[src/rtl/amm_simple_arbiter.sv]
// amm_simple_arbiter
// 2-to-1 Avalon-MM arbiter. Two masters share one slave with round-robin
// ownership per transfer. Pipelined read responses are steered back to the
// issuing master through an in-order FIFO of master IDs.
module amm_simple_arbiter #(
   parameter int unsigned ADDR_W      = 32,
   parameter int unsigned DATA_W      = 32,
   parameter int unsigned MAX_PENDING = 4,
   parameter int unsigned PEND_W      = $clog2(MAX_PENDING) + 1
) (
   input  logic              clk_i,
   input  logic              rst_i,
   // requester 0
   input  logic [ADDR_W-1:0] m0_address,
   input  logic              m0_read,
   input  logic              m0_write,
   input  logic [DATA_W-1:0] m0_writedata,
   output logic [DATA_W-1:0] m0_readdata,
   output logic              m0_readdatavalid,
   output logic              m0_waitrequest,
   // requester 1
   input  logic [ADDR_W-1:0] m1_address,
   input  logic              m1_read,
   input  logic              m1_write,
   input  logic [DATA_W-1:0] m1_writedata,
   output logic [DATA_W-1:0] m1_readdata,
   output logic              m1_readdatavalid,
   output logic              m1_waitrequest,
   // shared slave
   output logic [ADDR_W-1:0] s_address,
   output logic              s_read,
   output logic              s_write,
   output logic [DATA_W-1:0] s_writedata,
   input  logic [DATA_W-1:0] s_readdata,
   input  logic              s_readdatavalid,
   input  logic              s_waitrequest,
   // status
   output logic [PEND_W-1:0] pending_cnt_o,
   output logic              err_o
);

   localparam int unsigned PTR_W = $clog2(MAX_PENDING);

   typedef enum logic [1:0] {
      IDLE,
      OWN0,
      OWN1
   } state_t;

   state_t            state;
   state_t            state_nxt;

   logic              req0;
   logic              req1;
   logic              done;
   logic              push;
   logic              pop;
   logic              fifo_full;
   logic              fifo_empty;
   logic              head_id;

   logic [MAX_PENDING-1:0] id_mem;
   logic [PTR_W-1:0]  wr_ptr;
   logic [PTR_W-1:0]  rd_ptr;
   logic [PEND_W-1:0] cnt;

   assign req0       = m0_read | m0_write;
   assign req1       = m1_read | m1_write;
   assign fifo_full  = (cnt == PEND_W'(MAX_PENDING));
   assign fifo_empty = (cnt == '0);
   assign done       = (s_read | s_write) & ~s_waitrequest;
   assign push       = done & s_read;
   assign pop        = s_readdatavalid & ~fifo_empty;
   assign head_id    = id_mem[rd_ptr];

   // Responses pass through combinationally; only the steering is registered.
   assign m0_readdata      = s_readdata;
   assign m1_readdata      = s_readdata;
   assign m0_readdatavalid = pop & ~head_id;
   assign m1_readdatavalid = pop & head_id;
   assign pending_cnt_o    = cnt;

   // Ownership state register
   always_ff @(posedge clk_i or posedge rst_i) begin
      if (rst_i) state <= IDLE;
      else       state <= state_nxt;
   end

   // Round-robin hand-over, only once the owner's command has been accepted
   always_comb begin
      state_nxt = state;
      case (state)
         IDLE: begin
            if (req0)      state_nxt = OWN0;
            else if (req1) state_nxt = OWN1;
         end
         OWN0: if (req1 && (!req0 || done)) state_nxt = OWN1;
         OWN1: if (req0 && (!req1 || done)) state_nxt = OWN0;
         default: state_nxt = IDLE;
      endcase
   end

   // Forward the owner's command; a read with a full ID FIFO is stalled
   always_comb begin
      s_address      = '0;
      s_writedata    = '0;
      s_read         = 1'b0;
      s_write        = 1'b0;
      m0_waitrequest = 1'b1;
      m1_waitrequest = 1'b1;
      case (state)
         OWN0: begin
            s_address      = m0_address;
            s_writedata    = m0_writedata;
            s_read         = m0_read & ~fifo_full;
            s_write        = m0_write;
            m0_waitrequest = s_waitrequest | (m0_read & fifo_full);
         end
         OWN1: begin
            s_address      = m1_address;
            s_writedata    = m1_writedata;
            s_read         = m1_read & ~fifo_full;
            s_write        = m1_write;
            m1_waitrequest = s_waitrequest | (m1_read & fifo_full);
         end
         default: ;
      endcase
   end

   // In-order FIFO of the master ID for every accepted read
   always_ff @(posedge clk_i or posedge rst_i) begin
      if (rst_i) begin
         id_mem <= '0;
         wr_ptr <= '0;
         rd_ptr <= '0;
         cnt    <= '0;
      end else begin
         if (push) begin
            id_mem[wr_ptr] <= (state == OWN1);
            wr_ptr         <= wr_ptr + 1'b1;
         end
         if (pop) rd_ptr <= rd_ptr + 1'b1;
         case ({push, pop})
            2'b10:   cnt <= cnt + 1'b1;
            2'b01:   cnt <= cnt - 1'b1;
            default: cnt <= cnt;
         endcase
      end
   end

   // Sticky flag for a response that matches no outstanding read
   always_ff @(posedge clk_i or posedge rst_i) begin
      if (rst_i)                               err_o <= 1'b0;
      else if (s_readdatavalid && fifo_empty)  err_o <= 1'b1;
   end

endmodule

[config.mk]
export PLATFORM = asap7
export DESIGN_NAME = amm_simple_arbiter
export DESIGN_NICKNAME = d
export VERILOG_FILES = /design/src/rtl/amm_simple_arbiter.sv
export SDC_FILE = /design/constraint.sdc
export NUM_CORES = 1
export LEC_CHECK = 0
export ABC_AREA = 1
export BUFFER_PORTS_ARGS = -buffer_cell BUFx4_ASAP7_75t_R
export CAP_MARGIN = 5
export CORE_MARGIN = 2
export CORE_UTILIZATION = 37
export CORNER = BC
export CTS_CLUSTER_DIAMETER = 8
export DETAILED_ROUTE_END_ITERATION = 16
export PLACE_DENSITY = 0.95
export SKIP_CTS_REPAIR_TIMING = 1
export SLEW_MARGIN = 20
export SYNTH_ARGS = -nofsm -noshare
export SYNTH_HDL_FRONTEND = slang
export SYNTH_SLANG_ARGS = --single-unit
[constraint.sdc]
# times in ps, capacitances in fF
create_clock -name clk_i -period 480 [get_ports clk_i]
set_input_delay 96 -clock clk_i [delete_from_list [all_inputs] [get_ports clk_i]]
set_output_delay 96 -clock clk_i [all_outputs]
set_load 1 [all_outputs]
[asap7_excerpts/config.mk]
# Some lines of asap7/config.mk
# The design's config.mk overrides what is set with ?=.
export DONT_USE_CELLS          = *x1p*_ASAP7* *xp*_ASAP7*
export DONT_USE_CELLS          += SDF* ICG*
export IO_PLACER_H             ?= M4
export IO_PLACER_V             ?= M5
export PLACE_DENSITY ?= 0.60
export MIN_ROUTING_LAYER       ?= M2
export MIN_CLK_ROUTING_LAYER   ?= M4
export MAX_ROUTING_LAYER       ?= M7
[asap7_excerpts/tech.lef]
# Some lines of asap7/lef/asap7_tech_1x_201209.lef
LAYER M2
  TYPE ROUTING ;
  DIRECTION HORIZONTAL ;
  WIDTH 0.018 ;
  PITCH 0.045 0.036 ;
END M2
LAYER M3
  TYPE ROUTING ;
  DIRECTION VERTICAL ;
  PITCH 0.036 ;
  WIDTH 0.018 ;
END M3
LAYER M4
  TYPE ROUTING ;
  DIRECTION HORIZONTAL ;
  PITCH 0.048 ;
  WIDTH 0.024 ;
END M4
LAYER M5
  TYPE ROUTING ;
  DIRECTION VERTICAL ;
  PITCH 0.048 ;
  WIDTH 0.024 ;
END M5
LAYER M6
  TYPE ROUTING ;
  DIRECTION HORIZONTAL ;
  PITCH 0.064 ;
  WIDTH 0.032 ;
END M6
LAYER M7
  TYPE ROUTING ;
  DIRECTION VERTICAL ;
  PITCH 0.064 ;
  WIDTH 0.032 ;
  TYPE ROUTING ;
  DIRECTION VERTICAL ;
END M7
# Some lines of asap7/lef/asap7sc7p5t_28_R_1x_220121a.lef
SITE asap7sc7p5t
  CLASS CORE ;
  SIZE 0.054 BY 0.270 ;
END asap7sc7p5t
[asap7_excerpts/setRC.tcl]
# Some lines of asap7/setRC.tcl
# Resistance in kohm and capacitance in fF, per um of wire. Final timing uses extracted values instead.
set_layer_rc -layer M2 -resistance 4.62311E-02 -capacitance 1.84542E-01
set_layer_rc -layer M3 -resistance 3.63251E-02 -capacitance 1.53955E-01
set_layer_rc -layer M4 -resistance 2.03083E-02 -capacitance 1.89434E-01
set_layer_rc -layer M5 -resistance 1.93005E-02 -capacitance 1.71593E-01
set_layer_rc -layer M6 -resistance 1.18619E-02 -capacitance 1.76146E-01
set_layer_rc -layer M7 -resistance 1.25311E-02 -capacitance 1.47030E-01
set_wire_rc -signal -resistance 3.23151E-02 -capacitance 1.73323E-01
set_wire_rc -clock -resistance 5.13971E-02 -capacitance 1.44549E-01
[asap7_excerpts/cells.lib]
/* An excerpt, not the whole library; the values are those that the flow read. Cells: for some kinds
   of gate, the type with the most instances after synthesis of the first run. Some cells of the
   worst setup path after synthesis of the first run are included. Delay tables are given for some
   arcs of that path. The other tables are samples, cut to their first index points. All files have
   the units and conditions of the first. Other cells, attributes and tables are omitted. */
/* asap7/lib/NLDM/asap7sc7p5t_AO_RVT_FF_nldm_211120.lib.gz */
library (asap7sc7p5t_AO_RVT_FF_nldm_211120) {
  delay_model : table_lookup;
  capacitive_load_unit (1,ff);
  leakage_power_unit : "1pW";
  time_unit : "1ps";
  voltage_unit : "1V";
  nom_temperature : 0;
  nom_voltage : 0.77;
  operating_conditions (PVT_0P77V_0C) {
    process : 1;
    temperature : 0;
    voltage : 0.77;
  }
  power_lut_template (power_template_7x7_x1) {
    variable_1 : input_transition_time;
    variable_2 : total_output_net_capacitance;
  }
  cell (AO22x1_ASAP7_75t_R) {
    area : 0.13122;
    leakage_power () {
      value : 71.8776;
    }
    pin (Y) {
      direction : output;
      function : "(A1 * A2) + (B1 * B2)";
      internal_power () {
        related_pin : "B2";
        when : "(!A1 * !A2 * B1)";
        rise_power (power_template_7x7_x1) {
          index_1 ("5, 10");
          index_2 ("0.72, 1.44, 2.88");
          values ( \
            "0.130916, 0.136269, 0.142077", \
            "0.126474, 0.131515, 0.137393" \
          );
        }
      }
    }
    pin (A1) {
      direction : input;
      capacitance : 0.415121;
      rise_capacitance : 0.415121;
      fall_capacitance : 0.414887;
    }
    pin (A2) {
      direction : input;
      capacitance : 0.451093;
      rise_capacitance : 0.445555;
      fall_capacitance : 0.451093;
    }
    pin (B1) {
      direction : input;
      capacitance : 0.439486;
      rise_capacitance : 0.439486;
      fall_capacitance : 0.434294;
    }
    pin (B2) {
      direction : input;
      capacitance : 0.466129;
      rise_capacitance : 0.466129;
      fall_capacitance : 0.465552;
    }
  }
}
/* asap7/lib/NLDM/asap7sc7p5t_INVBUF_RVT_FF_nldm_220122.lib.gz */
library (asap7sc7p5t_INVBUF_RVT_FF_nldm_211120) {
  lu_table_template (delay_template_7x7_x1) {
    variable_1 : input_net_transition;
    variable_2 : total_output_net_capacitance;
  }
  power_lut_template (power_template_7x7_x1) {
    variable_1 : input_transition_time;
    variable_2 : total_output_net_capacitance;
  }
  cell (BUFx2_ASAP7_75t_R) {
    area : 0.0729;
    leakage_power () {
      value : 86.9786;
    }
    pin (Y) {
      direction : output;
      function : "A";
      internal_power () {
        related_pin : "A";
        rise_power (power_template_7x7_x1) {
          index_1 ("5, 10");
          index_2 ("1.44, 2.88, 5.76");
          values ( \
            "0.225307, 0.235589, 0.246502", \
            "0.218563, 0.227516, 0.237905" \
          );
        }
      }
    }
    pin (A) {
      direction : input;
      capacitance : 0.577042;
      rise_capacitance : 0.577042;
      fall_capacitance : 0.576706;
    }
  }
  cell (BUFx6f_ASAP7_75t_R) {
    area : 0.1458;
    pin (Y) {
      direction : output;
      function : "A";
      timing () {
        related_pin : "A";
        timing_sense : positive_unate;
        timing_type : combinational;
        cell_fall (delay_template_7x7_x1) {
          index_1 ("5, 10, 20, 40, 80, 160, 320");
          index_2 ("2.88, 5.76, 11.52, 23.04, 46.08, 92.16, 184.32");
          values ( \
            "11.6621, 13.293, 16.0337, 20.8956, 30.1405, 48.369, 84.7359", \
            "13.3651, 14.9841, 17.745, 22.5971, 31.841, 50.0699, 86.4332", \
            "16.4406, 18.0847, 20.795, 25.6444, 34.9128, 53.1437, 89.5148", \
            "20.8547, 22.59, 25.426, 30.38, 39.6808, 57.9089, 94.2168", \
            "27.0463, 28.9333, 31.9833, 37.1106, 46.4456, 64.7215, 101.006", \
            "35.7222, 37.8226, 41.1084, 46.4533, 55.8543, 74.0139, 110.301", \
            "48.2373, 50.5824, 54.2681, 60.1279, 69.7688, 87.9994, 124.265" \
          );
        }
      }
    }
    pin (A) {
      direction : input;
      capacitance : 1.33316;
      rise_capacitance : 1.33316;
      fall_capacitance : 1.32962;
    }
  }
  cell (INVx1_ASAP7_75t_R) {
    area : 0.04374;
    leakage_power () {
      value : 32.6162;
    }
    pin (Y) {
      direction : output;
      function : "!A";
      timing () {
        related_pin : "A";
        timing_sense : negative_unate;
        timing_type : combinational;
        cell_rise (delay_template_7x7_x1) {
          index_1 ("5, 10, 20, 40, 80, 160, 320");
          index_2 ("0.72, 1.44, 2.88, 5.76, 11.52, 23.04, 46.08");
          values ( \
            "5.14806, 7.10554, 10.9386, 18.4988, 33.611, 63.8098, 124.057", \
            "6.61307, 8.77241, 12.5882, 20.1878, 35.2695, 65.3812, 125.717", \
            "8.68634, 11.5546, 16.0743, 23.6779, 38.7117, 68.7532, 129.057", \
            "11.5826, 15.3862, 21.4407, 30.6086, 45.8807, 76.0423, 136.01", \
            "15.5679, 20.7902, 28.861, 41.2033, 59.6935, 89.9615, 149.886", \
            "21.3729, 28.3053, 39.0587, 55.8996, 80.5968, 117.616, 178.899", \
            "30.1036, 39.2435, 53.6985, 75.924, 109.691, 159.007, 233.942" \
          );
        }
      }
    }
    pin (A) {
      direction : input;
      capacitance : 0.683716;
      rise_capacitance : 0.683678;
      fall_capacitance : 0.683716;
    }
  }
}
/* asap7/lib/NLDM/asap7sc7p5t_SIMPLE_RVT_FF_nldm_211120.lib.gz */
library (asap7sc7p5t_SIMPLE_RVT_FF_nldm_250407) {
  lu_table_template (delay_template_7x7) {
    variable_1 : input_net_transition;
    variable_2 : total_output_net_capacitance;
  }
  cell (AND3x1_ASAP7_75t_R) {
    area : 0.08748;
    pin (Y) {
      direction : output;
      function : "(A * B * C)";
      timing () {
        related_pin : "C";
        timing_sense : positive_unate;
        timing_type : combinational;
        cell_rise (delay_template_7x7) {
          index_1 ("5, 10, 20, 40, 80, 160, 320");
          index_2 ("0.72, 1.44, 2.88, 5.76, 11.52, 23.04, 46.08");
          values ( \
            "17.1344, 19.7394, 24.1915, 32.1907, 47.435, 77.6336, 137.918", \
            "17.804, 20.4043, 24.8589, 32.8505, 48.1122, 78.3154, 138.603", \
            "19.0026, 21.6116, 26.0782, 34.0846, 49.3432, 79.5548, 139.834", \
            "20.7297, 23.4116, 27.9541, 36.0842, 51.4143, 81.6178, 141.896", \
            "23.4045, 26.1564, 30.7353, 38.9204, 54.353, 84.6764, 144.965", \
            "27.0181, 29.9648, 34.7576, 43.1155, 58.604, 88.9535, 149.403", \
            "31.4445, 34.7351, 39.9432, 48.6956, 64.5387, 95.1238, 155.654" \
          );
        }
      }
    }
    pin (A) {
      direction : input;
      capacitance : 0.653322;
      rise_capacitance : 0.652422;
      fall_capacitance : 0.653322;
    }
    pin (B) {
      direction : input;
      capacitance : 0.612447;
      rise_capacitance : 0.612447;
      fall_capacitance : 0.601276;
    }
    pin (C) {
      direction : input;
      capacitance : 0.645417;
      rise_capacitance : 0.645417;
      fall_capacitance : 0.633478;
    }
  }
}
==> Word level (Yosys, flattened, before mapping) <==
Index checks and enable logic that the tools add are counted.
{ "totals": {"word_cells": 68, "inputBits": 168, "register_bits": 14, "output_inout_bits": 138} }
{ "op_classes": {"muxes": 17, "eq_ne": 8, "order_cmp": 3, "n_bitwise": 18, "n_reduce_logical": 12, "add_sub_neg": 4} }
{ "op_table": {"columns": ["operator", "n"], "rows": [
  ["one-hot mux 32 bit (2 select lines)", 2],
  ["bitwise AND 1 bit", 9],
  ["two-way mux 2 bit", 4],
  ["< comparator 2 x 3 -> 1 bit, second input constant", 2],
  ["one-hot mux 2 bit (3 select lines)", 1],
  ["one-hot mux 3 bit (2 select lines)", 1],
  ["bitwise OR 1 bit", 5],
  ["adder 2 x 1 -> 2 bit, second input constant", 2],
  ["bitwise mux 4 bit", 1],
  ["== test 2 x 1 -> 1 bit, second input constant", 2],
  ["== test 2 bit, second input constant", 2],
  ["logical AND 1 bit", 4],
  ["two-way mux 1 bit", 4],
  ["!= test 2 bit, second input constant", 2],
  ["inverter 1 bit", 4],
  ["one-hot mux 1 bit (2 select lines)", 2],
  ["adder 3 x 1 -> 3 bit, second input constant", 1],
  ["== test 3 bit, second input constant", 1],
  ["logical NOT 3 bit", 1],
  ["!= test 3 bit, second input constant", 1],
  ["AND reduction 3 bit", 1],
  ["subtractor 3 x 1 -> 3 bit, second input constant", 1],
  ["binary-select mux 1 bit (select 2 bit)", 1],
  ["demux 1 bit (select 2 bit)", 1],
  ["other kinds (5)", 7]
]} }

==> Depth between registers and ports, before layout <==
Gate-level depths: netlist of the first run.
{ "depth": {"depth_word": 10, "ltp_mapped": 9, "mapped_depth_nobuf": 9} }

==> Worst setup path before layout of the first run <==
Ideal clock, no wire load.
{ "synth_path": {"kind": "input to output", "start": "in s_readdatavalid", "end": "out m0_readdatavalid", "arrival_time_ps": 165.8, "n_path_buf": 1, "stages": 5, "path_slack_ps": 218.2, "required_time_ps": 384.0, "path_cell_list": "INVx1 -> AO21x1 -> BUFx6f -> INVx1 -> AND3x1"} }
{ "synth_via": {"elab_chain_len": 2} }
{ "synth_lines": {"columns": ["item", "line", "rtl"], "rows": [
  ["from (decl)", "35", "input logic s_readdatavalid,"],
  ["bitwise AND 1 bit", "73", "assign pop = s_readdatavalid & ~fifo_empty;"],
  ["bitwise AND 1 bit", "79", "assign m0_readdatavalid = pop & ~head_id;"],
  ["to (decl)", "19", "output logic m0_readdatavalid,"]
]} }
No other way between the ends.

==> Worst setup path after layout of the first run <==
{ "layout_path": {"start": "reg state[1]", "end": "out s_address[18]"} }
{ "layout_via": {"elab_chain_len": 2, "word_cells_on_any_way": 3, "cone_classes": "2 x eq/ne; 1 x mux"} }
{ "layout_lines": {"columns": ["item", "line", "rtl"], "rows": [
  ["from (decl)", "50", "state_t state;"],
  ["from (signal assigned)", "86", "else state <= state_nxt;"],
  ["== test 2 bit / == test 2 x 1 -> 1 bit (equally long branches)", "111", "case (state)"],
  ["one-hot mux 32 bit (2 select lines) (*)", "111", null],
  ["to (decl)", "30", "output logic [ADDR_W-1:0] s_address,"]
]} }
Every way passes the cells marked *; elsewhere a longest branch is shown, timed or not.

==> Use of the excerpt's cells after synthesis of the first run <==
{ "synth_cells_by_type": {"columns": ["cell_type", "n", "area_um2"], "rows": [
  ["BUFx2", 78, 5.686],
  ["AO22x1", 64, 8.398],
  ["INVx1", 16, 0.700],
  ["AND3x1", 4, 0.350],
  ["BUFx6f", 1, 0.146],
  ["types not in the excerpt (23)", 90, 13.516],
  ["total", 253, 28.796]
]} }

==> Cell delays on the worst setup path before layout of the first run <==
Ideal clock, no wire load.
{ "synth_path_start": {"kind": "input to output", "port_arrival_ps": 96.0} }
{ "synth_path_arcs": {"columns": ["cell_type", "pins", "edges", "in_slew_ps", "load_cap_fF", "arc_delay_ps", "t_out_ps"], "rows": [
  ["INVx1", "A -> Y", "rise -> fall", 0.0, 0.63, 3.3, 99.3],
  ["AO21x1", "B -> Y", "fall -> fall", 3.7, 1.33, 16.5, 115.9],
  ["BUFx6f", "A -> Y", "fall -> fall", 10.6, 8.63, 16.5, 132.4],
  ["INVx1", "A -> Y", "fall -> rise", 10.8, 3.06, 13.3, 145.7],
  ["AND3x1", "C -> Y", "rise -> rise", 20.4, 1.00, 20.1, 165.8]
]} }
{ "synth_capture": {"arrival_time_ps": 165.8, "required_time_ps": 384.0, "path_slack_ps": 218.2} }

==> results.py, run 1 <==
metrics = {
    "drt": {
        "vias_per_std_cell": 6.506,
        "drt-pass1-iter-count": 2,
        "initialDrtViolationCount": 72,
        "drt-total-wl_um": 1320,
        "antenna_left": 0,
        "wl_per_cell_um": 2.857,
        "post-route-drc-count": 0,
        "route.vias.total": 3006,
    },
    "clock_network": {
        "worstSkewPairLatency_ps": 30,
        "cts_sinks": 14,
        "cts_made_buffers": 3,
        "tritoncts": "done",
        "clock_tree_root": "BUFx2",
        "clk_path_buf_depth": 2,
        "worst_setup_hold_path_clk_slew_ps": 18,
        "cts.htree.levels": 1,
    },
    "timing": {
        "finalHoldViolations": 0,
        "final_min_period_over_clock_period_pct": 73.44,
        "max_slew_margin_pct": 53.24,
        "fmaxAchievable_ghz": 2.837,
        "timing.final.max_slew_violations": 0,
        "fin_hold_ws_ps": 46.68,
        "worst-slew-pin-transition_ps": 149.6,
        "clock_skew_ps": 2.427,
        "finalSetupTns_ps": 0,
        "rsz0062_at_grt": "no",
        "finalCriticalPeriod_ps": 352.5,
        "number_of_endpoints_failing_setup_at_the_final_stage": 0,
    },
    "floorplan": {
        "fp.dieW_um": 12.82,
        "area_of_the_core_region_um2": 75.58,
        "effective_utilization_at_floorplan_pct": 38.10,
        "placementRows": 32,
        "die-area_um2": 164.4,
        "io-pin-count": 306,
        "die_height_um": 12.82,
    },
    "power_and_ir_drop": {
        "leakage_uw": 0.02702,
        "peakVddDrop_v": 0.003919,
        "cellPowerDensity_mw_per_mm2": 14610,
    },
    "outcome": {
        "run_status": "finished clean",
    },
    "logic_synthesis": {
        "synthArstFlopShare_pct": 100.0,
        "synthesized_flop_and_latch_total": 14,
        "dominantRegCellSynth": "DFFASRHQNx1",
        "synth_cell_types": 28,
        "postSynthAreaPerCell_um2": 0.1138,
        "synth_seq_area_share_pct": 18.43,
        "yosys_warnings": 1,
        "synthesis.instances": 253,
        "yosys.area.top_type": "AO22x1",
        "synth_area_leaders": "AO22x1 (29%), BUFx2 (20%), DFFASRHQNx1 (18%)",
        "synth_area_um2": 28.80,
        "post-synth-top-area-fraction_pct": 29.16,
    },
    "layout": {
        "proportion_of_layout_cells_with_a_drive_suffix_above_1_pct": 58.54,
        "insertedDiodeCount": 0,
        "multi_input_area_um2": 16.43,
        "fillers": 376,
        "layout.cells.non_filler": 462,
        "final_net_count": 568,
        "post-route-cell-area_um2": 46.86,
        "seqCellArea_um2": 5.307,
        "post_synthesis_to_final_layout_area_growth_pct": 62.73,
    },
    "worst_setup_path": {
        "path_class": "reg2out",
        "worst-r2r-cell-count": 9,
        "crit_path_end_kind": "output port",
        "timing.critical_path.slowest_cell_delay_ps": 63,
        "end_of_the_worst_register_to_register_path": "pending_cnt_o[0]",
        "rr_startpoint": "state[0]",
        "cp_max_fo": 43,
        "worst_setup_path_startpoint": "state[1]",
        "timing.critical_path.slowest_stage_cell": "DFFASRHQNx1",
        "ff2ff_setup_slack_ps": 212,
        "critical_path.top_delay_family": "buffers and inverters",
        "critPathRequiredTime_ps": 384,
        "crit_arrival_ps": 257,
        "timing.critical_path.to": "s_address[18]",
        "cp.depth": 5,
        "path_cells": "INVx4, NOR2x1, BUFx3, AO22x1, BUFx4",
        "timing.critical_path.from_type": "register",
        "critical_path_buf_inv_count": 3,
    },
    "grt": {
        "gr-total-overflow": 0,
        "grt_first_pass_wirelength_um": 1853,
        "grt_start_max_net_pins": 71,
        "via_count_of_the_first_global_routing_pass": 2882,
        "groute.usage.overall_pct": 9.073,
    },
    "flow_run": {
        "drv_cap": 0,
    },
    "place": {
        "detailed_place.area_um2": 46.64,
        "gpl.final_weighted_congestion": 0.5682,
        "dp_hpwl_um": 1189,
        "dpl.cell_count": 459,
        "buffer_ports.inserted": 209,
    },
    "worst_hold_path": {
        "hold_path_depth": 2,
        "hp-class": "reg2reg",
    },
}
==> how the worst min path moves through the flow <==
stage / from / to / slack (ps)
after floorplan: id_mem[0] / id_mem[0] / 45
after global placement: err_o / err_o / 46
after detailed placement: err_o / err_o / 46
after CTS: err_o / err_o / 46
after global routing: err_o / err_o / 49
final: err_o / err_o / 47
==> where the power goes <==
part	total (uW)	internal, uW	switching (uW)
Sequential	109	76.7	31.8
Combinational	555	329	225
Clock	21.4	8.49	12.9
==> area by class of cell <==
class,instances,area share (%)
repair buffers,210,45.71
multi-input cells,137,35.07
flip-flops and latches,14,11.33
well taps,64,3.983
inverters,20,2.147
tie cells,14,1.307
clock buffers,3,0.4667
==> metal layers <==
layer | global-route usage, % | up-vias | routed length (um)
M7 | 0 | - | 0
M6 | 1.273 | 0 | 19
M3 | 16.12 | 276 | 511
M4 | 5.943 | 197 | 221
M2 | 15.61 | 1390 | 372
M1 | - | 1102 | -
M5 | 6.710 | 41 | 195
==> per-stage QoR <==
stage	total power, uW	utilization, %	worst slack, ps
final	684.8	62.00	127.5
after global routing	712.2	62.00	121.8
after CTS	690.2	62.00	134.2
after detailed placement	668.4	61.71	166.8
after global placement	662.2	61.71	168.1
after floorplan	432.5	-	218.2
==> worst reg2reg max path: stages (launching register included) <==
cell         delay (ps)
DFFASRHQNx1          58
INVx3                17
NOR2x2               47
AOI21x1              35
NOR2x2               22
NAND2x2              25
INVx4                11
NAND2x2               9
AND2x4               17
XOR2x1               14
==> layout by cell type, fill, tap and decap left out, drive strengths merged <==
cell,instances
AO21,10
DFFASRHQN,14
TIEHI,14
OAI21,6
AND2,3
AOI21,6
NAND2,16
OR4,1
AO22,64
AOI22,1
NOR2,10
AND4,1
INV,20
NAND3,5
OAI22,1
AND3,4
BUF,213
XOR2,5
OA21,4
==> registers in the layout (all words and copies together), names as in the netlist <==
register / count
state: 2
pending_cnt_o: 3
err_o: 1
rd_ptr: 2
id_mem: 4
wr_ptr: 2
==> cell usage after synthesis (all sizes together), types with 3 or more instances <==
library cell,count
AOI21,6
OAI21,6
BUF,81
AO22,64
AND3,4
NOR2,10
INV,20
DFFASRHQN,14
AO21,10
NAND2,16
XOR2,5
OA21,4
NAND3,5
AND2,3
==> logic make-up (layout without fill, tap and decap cells) <==
| group | Yosys count | after routing | synth area share [%] |
|---|---|---|---|
| other | 1 | 14 | 0.1519 |
| buffers and inverters | 101 | 233 | 24.35 |
| flip-flops | 14 | 14 | 18.43 |
| AND/OR/NAND/NOR | 40 | 40 | 14.73 |
| XOR/XNOR | 5 | 5 | 2.835 |
| AO/OA/AOI/OAI | 92 | 92 | 39.49 |
(Power assumes the default switching activity.)
==> inputs of run 2 (changes only) <==
- CORE_UTILIZATION: 37 -> 31
- PLACE_DENSITY: 0.95 -> 0.89
- clock period: 480 -> 310 ps (I/O delays scaled with it)
==> run 2 against run 1 <==
Sequential power grew 53%. Largest power group unchanged. Sequential cell count is the same. Sequential share of layout area fell by 0.15 points. Combinational power is 57% higher. Clock power rose by 58%. Via count grew 3.0%. Worst setup slack worse by 110 ps. Largest cell class unchanged. Final cell count grew 2.2%. Hold slack got worse by 0.087 ps. Power grew 57%. Register-to-register slack got worse by 140 ps. Non-clock buffer count is 4 higher.
==> results.py, run 2 (synthesized netlist as in run 1, its figures left out) <==
metrics = {
    "place": {
        "buffer_ports.inserted": 209,
        "gpl.final_weighted_congestion": 0.5167,
        "dp_hpwl_um": 1200,
        "dpl_worst_slack_ps": 61.44,
    },
    "worst_setup_path": {
        "timing.critical_path.slowest_cell_delay_ps": 58,
        "timing.critical_path.slowest_stage_cell": "DFFASRHQNx1",
        "cp_max_fo": 36,
        "critPathRequiredTime_ps": 248,
        "timing.critical_path.from_type": "register",
        "path_class": "reg2out",
        "path_cells": "INVx3, NOR2x2, BUFx6f, AO22x1, BUFx4",
        "crit_path_end_kind": "output port",
        "crit_arrival_ps": 228,
    },
    "flow_run": {
        "drv_cap": 0,
    },
    "drt": {
        "post-route-drc-count": 0,
        "vias_per_std_cell": 6.559,
        "initialDrtViolationCount": 96,
        "drt-pass1-iter-count": 4,
        "antenna_left": 0,
        "drt-total-wl_um": 1332,
        "route.vias.total": 3096,
        "wl_per_cell_um": 2.822,
    },
    "floorplan": {
        "placementRows": 35,
        "fp.dieW_um": 13.64,
        "effective_utilization_at_floorplan_pct": 31.88,
        "io-pin-count": 306,
        "die-area_um2": 186.0,
        "area_of_the_core_region_um2": 90.32,
        "die_height_um": 13.64,
    },
    "timing": {
        "worst-slew-pin-transition_ps": 84.39,
        "finalCriticalPeriod_ps": 289.6,
        "final_min_period_over_clock_period_pct": 93.42,
        "fmaxAchievable_ghz": 3.453,
        "finalHoldViolations": 0,
        "post-route-worst-setup-slack_ps": 20.39,
        "finalSetupTns_ps": 0,
        "max_slew_margin_pct": 73.63,
        "rsz0062_at_grt": "no",
        "number_of_endpoints_failing_setup_at_the_final_stage": 0,
        "timing.final.max_slew_violations": 0,
        "clock_skew_ps": 1.840,
    },
    "worst_hold_path": {
        "hp-class": "reg2reg",
    },
    "grt": {
        "grt_first_pass_wirelength_um": 1836,
        "groute.usage.overall_pct": 8.069,
        "grt_start_max_net_pins": 37,
        "gr-total-overflow": 0,
        "via_count_of_the_first_global_routing_pass": 2968,
    },
    "layout": {
        "final_net_count": 572,
        "insertedDiodeCount": 0,
        "mostFrequentLayoutCell": "BUFx4",
        "register_bank_with_the_most_flops": "id_mem",
        "post_synthesis_to_final_layout_area_growth_pct": 64.96,
        "proportion_of_layout_cells_with_a_drive_suffix_above_1_pct": 58.96,
        "most-common-layout-cells": "BUFx4 (209), AO22x1 (64), INVx1 (16)",
        "largest_reg_flops": 4,
    },
    "outcome": {
        "run_status": "finished clean",
    },
    "power_and_ir_drop": {
        "cellPowerDensity_mw_per_mm2": 22620,
        "peakVddDrop_v": 0.004891,
        "leakage_uw": 0.02744,
    },
    "clock_network": {
        "cts_made_buffers": 3,
        "cts.htree.levels": 1,
        "tritoncts": "done",
        "worst_setup_hold_path_clk_slew_ps": 17,
        "clock_tree_root": "BUFx2",
        "clk_path_buf_depth": 2,
        "cts_sinks": 14,
        "worstSkewPairLatency_ps": 31,
    },
}
## run 2: critical path, delay by kind of cell (launching register included)
kind	cells	cell delay, ps
buf+inv	3	70
flops	1	58
simple gates	1	32
compound gates	1	23
## run 2: per-stage QoR
stage	utilization, %	instance area (um^2)	power, uW	cells	hold slack [ps]
2_1_floorplan	-	29.36	669.7	266	45.19
3_3_place_gp	52.35	47.28	1040	469	45.74
3_5_place_dp	52.35	47.28	1052	469	46.39
4_1_cts	52.59	47.50	1086	472	46.50
5_1_grt	52.59	47.50	1124	472	46.05
6_report	52.59	47.50	1075	472	46.59
## run 2: worst paths after layout
kind                                     to      from  slack (ps)  depth (start not counted)
hold reg to reg                       err_o     err_o          47                          2
hold / removal                        err_o     err_o          47                          2
max in group asynchronous          state[1]     rst_i         242                          2
setup reg to reg           pending_cnt_o[0]  state[0]          70                          9
min in group asynchronous         rd_ptr[0]     rst_i          53                          2
setup / recovery             s_writedata[5]  state[0]          20                          5
## run 2: final cells by class
class                   count  area, um^2
multi-input cells         137       16.43
tie cells                  14      0.6124
clock buffers               3      0.2187
repair buffers            214       21.88
fillers                   437       42.82
flip-flops and latches     14       5.307
well taps                  70       2.041
inverters                  20       1.006
## run 2: where the power goes
group	total, uW	switching, uW	leakage, uW	internal [uW]
clock	33.9	20.8	0.000130	13.1
combinational	874	355	0.0256	519
sequential	167	48.1	0.00166	119
## run 2: per-layer routing
layer	GRT usage (%)	vias up	routed length, um
M7	0	-	0
M6	1.107	0	18
M5	6.276	51	214
M4	5.325	189	225
M3	13.49	283	485
M2	14.63	1463	388
M1	-	1110	-
==> inputs of run 3 (changes only) <==
- ABC_AREA: 1 -> 0
- CAP_MARGIN: 5 -> 20
- CORE_MARGIN: 2 -> 1
- CORE_UTILIZATION: 31 -> 30
- PLACE_DENSITY: 0.89 -> 0.88
==> run 3 against run 2 <==
Maximum frequency rose by 1.3%. Combinational power fell by 8.6%. Count of clock-buffer cells in the layout grew 1. Wire length down 13%. Sequential share of layout area grew 0.31 points. Area after synthesis fell by 4.0%. Largest power group unchanged. Clock power up 49%. Critical endpoint is now s_writedata[26]. Largest cell class unchanged. Via count increased by 0.74%.
==> results.py, run 3 <==
metrics = {
    "outcome": {
        "run_status": "finished clean",
    },
    "clock_network": {
        "worstSkewPairLatency_ps": 31,
        "cts_made_buffers": 3,
        "clk_path_buf_depth": 2,
        "cts_sinks": 14,
        "cts.htree.levels": 1,
        "tritoncts": "done",
        "worst_setup_hold_path_clk_slew_ps": 19,
        "clock_tree_root": "BUFx2",
    },
    "worst_setup_path": {
        "timing.critical_path.slowest_stage_cell": "DFFASRHQNx1",
        "path_cells": "INVx1, AND2x2, BUFx3, AO22x1, BUFx4",
        "timing.critical_path.to": "s_writedata[26]",
        "ff2ff_setup_slack_ps": 65,
        "cp_max_fo": 35,
        "crit_arrival_ps": 224,
        "timing.critical_path.from_type": "register",
        "rr_startpoint": "state[1]",
        "worst_setup_path_startpoint": "state[1]",
        "path_class": "reg2out",
        "end_of_the_worst_register_to_register_path": "id_mem[3]",
        "worst-r2r-cell-count": 7,
        "timing.critical_path.slowest_cell_delay_ps": 61,
        "crit_path_end_kind": "output port",
        "critPathRequiredTime_ps": 248,
    },
    "power_and_ir_drop": {
        "cellPowerDensity_mw_per_mm2": 21870,
        "leakage_uw": 0.02717,
        "peakVddDrop_v": 0.005056,
    },
    "drt": {
        "route.vias.total": 3119,
        "antenna_left": 0,
        "initialDrtViolationCount": 57,
        "post-route-drc-count": 0,
        "drt-pass1-iter-count": 3,
        "drt-total-wl_um": 1153,
        "routed_wl_m4_um": 197,
        "drt-m2-wl_um": 362,
        "route.m3.wl_um": 429,
        "vias_per_std_cell": 6.766,
        "wl_per_cell_um": 2.501,
    },
    "layout": {
        "fillers": 458,
        "most-common-layout-cells": "BUFx4 (209), AO22x1 (66), DFFASRHQNx1 (14), TIEHIx1 (14), INVx1 (11)",
        "insertedDiodeCount": 0,
        "post_synthesis_to_final_layout_area_growth_pct": 67.24,
        "finish.utilization_pct": 51.19,
        "final_net_count": 560,
        "proportion_of_layout_cells_with_a_drive_suffix_above_1_pct": 62.15,
        "register_bank_with_the_most_flops": "id_mem",
        "largest_reg_flops": 4,
        "mostFrequentLayoutCell": "BUFx4",
    },
    "grt": {
        "gr-total-overflow": 0,
        "grt_start_max_net_pins": 67,
        "via_count_of_the_first_global_routing_pass": 2998,
        "groute.usage.overall_pct": 9.726,
        "grt_first_pass_wirelength_um": 1667,
    },
    "timing": {
        "number_of_endpoints_failing_setup_at_the_final_stage": 0,
        "clock_skew_ps": 1.894,
        "rsz0062_at_grt": "no",
        "worst-slew-pin-transition_ps": 98.79,
        "finalHoldViolations": 0,
        "final_min_period_over_clock_period_pct": 92.21,
        "timing.final.max_slew_violations": 0,
        "finalCriticalPeriod_ps": 285.8,
        "max_slew_margin_pct": 69.13,
        "finalSetupTns_ps": 0,
        "fmaxAchievable_ghz": 3.498,
    },
    "flow_run": {
        "drv_cap": 0,
    },
    "place": {
        "gpl.final_weighted_congestion": 0.5983,
        "dp_hpwl_um": 983.1,
        "buffer_ports.inserted": 209,
    },
    "logic_synthesis": {
        "synth_most_common_cell": "BUFx2",
        "synthesis.instances": 243,
        "synth_area_um2": 27.64,
        "synth_commonest_cells": "BUFx2 (78), AO22x1 (66), DFFASRHQNx1 (14), INVx1 (11), AO21x1 (10)",
        "synth_area_leaders": "AO22x1 (31%), BUFx2 (21%), DFFASRHQNx1 (19%)",
        "yosys.area.top_type": "AO22x1",
        "yosys_warnings": 1,
        "post-synth-top-area-fraction_pct": 31.33,
        "postSynthAreaPerCell_um2": 0.1138,
        "synthesized_flop_and_latch_total": 14,
        "synth_cell_types": 28,
        "dominantRegCellSynth": "DFFASRHQNx1",
        "synth_seq_area_share_pct": 19.20,
        "synthArstFlopShare_pct": 100.0,
    },
    "floorplan": {
        "io-pin-count": 306,
        "die-area_um2": 134.5,
        "placementRows": 35,
        "effective_utilization_at_floorplan_pct": 30.61,
        "die_height_um": 11.60,
        "area_of_the_core_region_um2": 90.32,
        "fp.dieW_um": 11.60,
    },
    "worst_hold_path": {
        "hp-class": "reg2reg",
    },
}
[run 3: cell types whose count changed in the layout (fill, tap and decap cells not counted), moves of 5 or more]
cell / delta
NAND3x1: -5
OAI21x1: -5
NAND2x1: -6
INVx1: -5
XNOR2x2: +6
AOI21x1: -5
OA211x2: +5
OR3x1: +5
[run 3: metrics by stage]
stage | cells | area (um^2) | hold slack (ps) | total power, uW | setup WS (ps)
after global routing | 461 | 46.23 | 39.28 | 1050 | 18.44
final | 461 | 46.23 | 38.09 | 1011 | 24.15
after detailed placement | 457 | 45.78 | 37.56 | 962.9 | 48.59
after CTS | 461 | 46.17 | 37.98 | 1016 | 10.99
after floorplan | 256 | 28.21 | 35.87 | 613.3 | 89.09
after global placement | 457 | 45.78 | 37.24 | 956.5 | 52.62
[run 3: report_power, final]
group	leakage [uW]	switching [uW]	internal [uW]
clock	0.000283	23.1	27.5
sequential	0.00164	48.6	113
combinational	0.0253	294	505
total	0.0272	365	646
[run 3: critical path, delay by kind of cell (launching register included)]
family / cells / cell delay, ps
simple gates: 1 / 21
buf+inv: 3 / 72
flops: 1 / 61
compound gates: 1 / 28
[run 3: cells by family (layout without fill, tap and decap cells)]
family	Yosys count	after routing	synth area share, %
AND/OR/NAND/NOR	38	38	12.24
XOR/XNOR	7	7	4.114
flip-flops	14	14	19.20
AO/OA/AOI/OAI	88	88	39.77
buffers and inverters	95	230	24.53
other	1	14	0.1582
[run 3: final cells by class]
class / count / area (um^2) / area share [%]
tie cells: 14 / 0.6124 / 1.325
flip-flops and latches: 14 / 5.307 / 11.48
multi-input cells: 133 / 15.57 / 33.68
clock buffers: 4 / 0.3937 / 0.8515
repair buffers: 211 / 21.51 / 46.52
well taps: 70 / 2.041 / 4.415
inverters: 15 / 0.8019 / 1.734
[run 3: layer usage]
layer  share of wire, %  global-route usage, %
M6                  1.0                  1.125
M7                    0                      0
M5                   13                  6.550
M4                   17                  5.941
M3                   37                  15.82
M2                   31                  19.76
[run 3: how the worst min path moves through the flow]
stage,start,to,slack (ps),cells past startpoint
floorplan,err_o,err_o,36,1
global placement,err_o,err_o,37,1
detailed placement,err_o,err_o,38,1
CTS,err_o,err_o,38,1
global route,err_o,err_o,39,1
finish,err_o,err_o,38,1
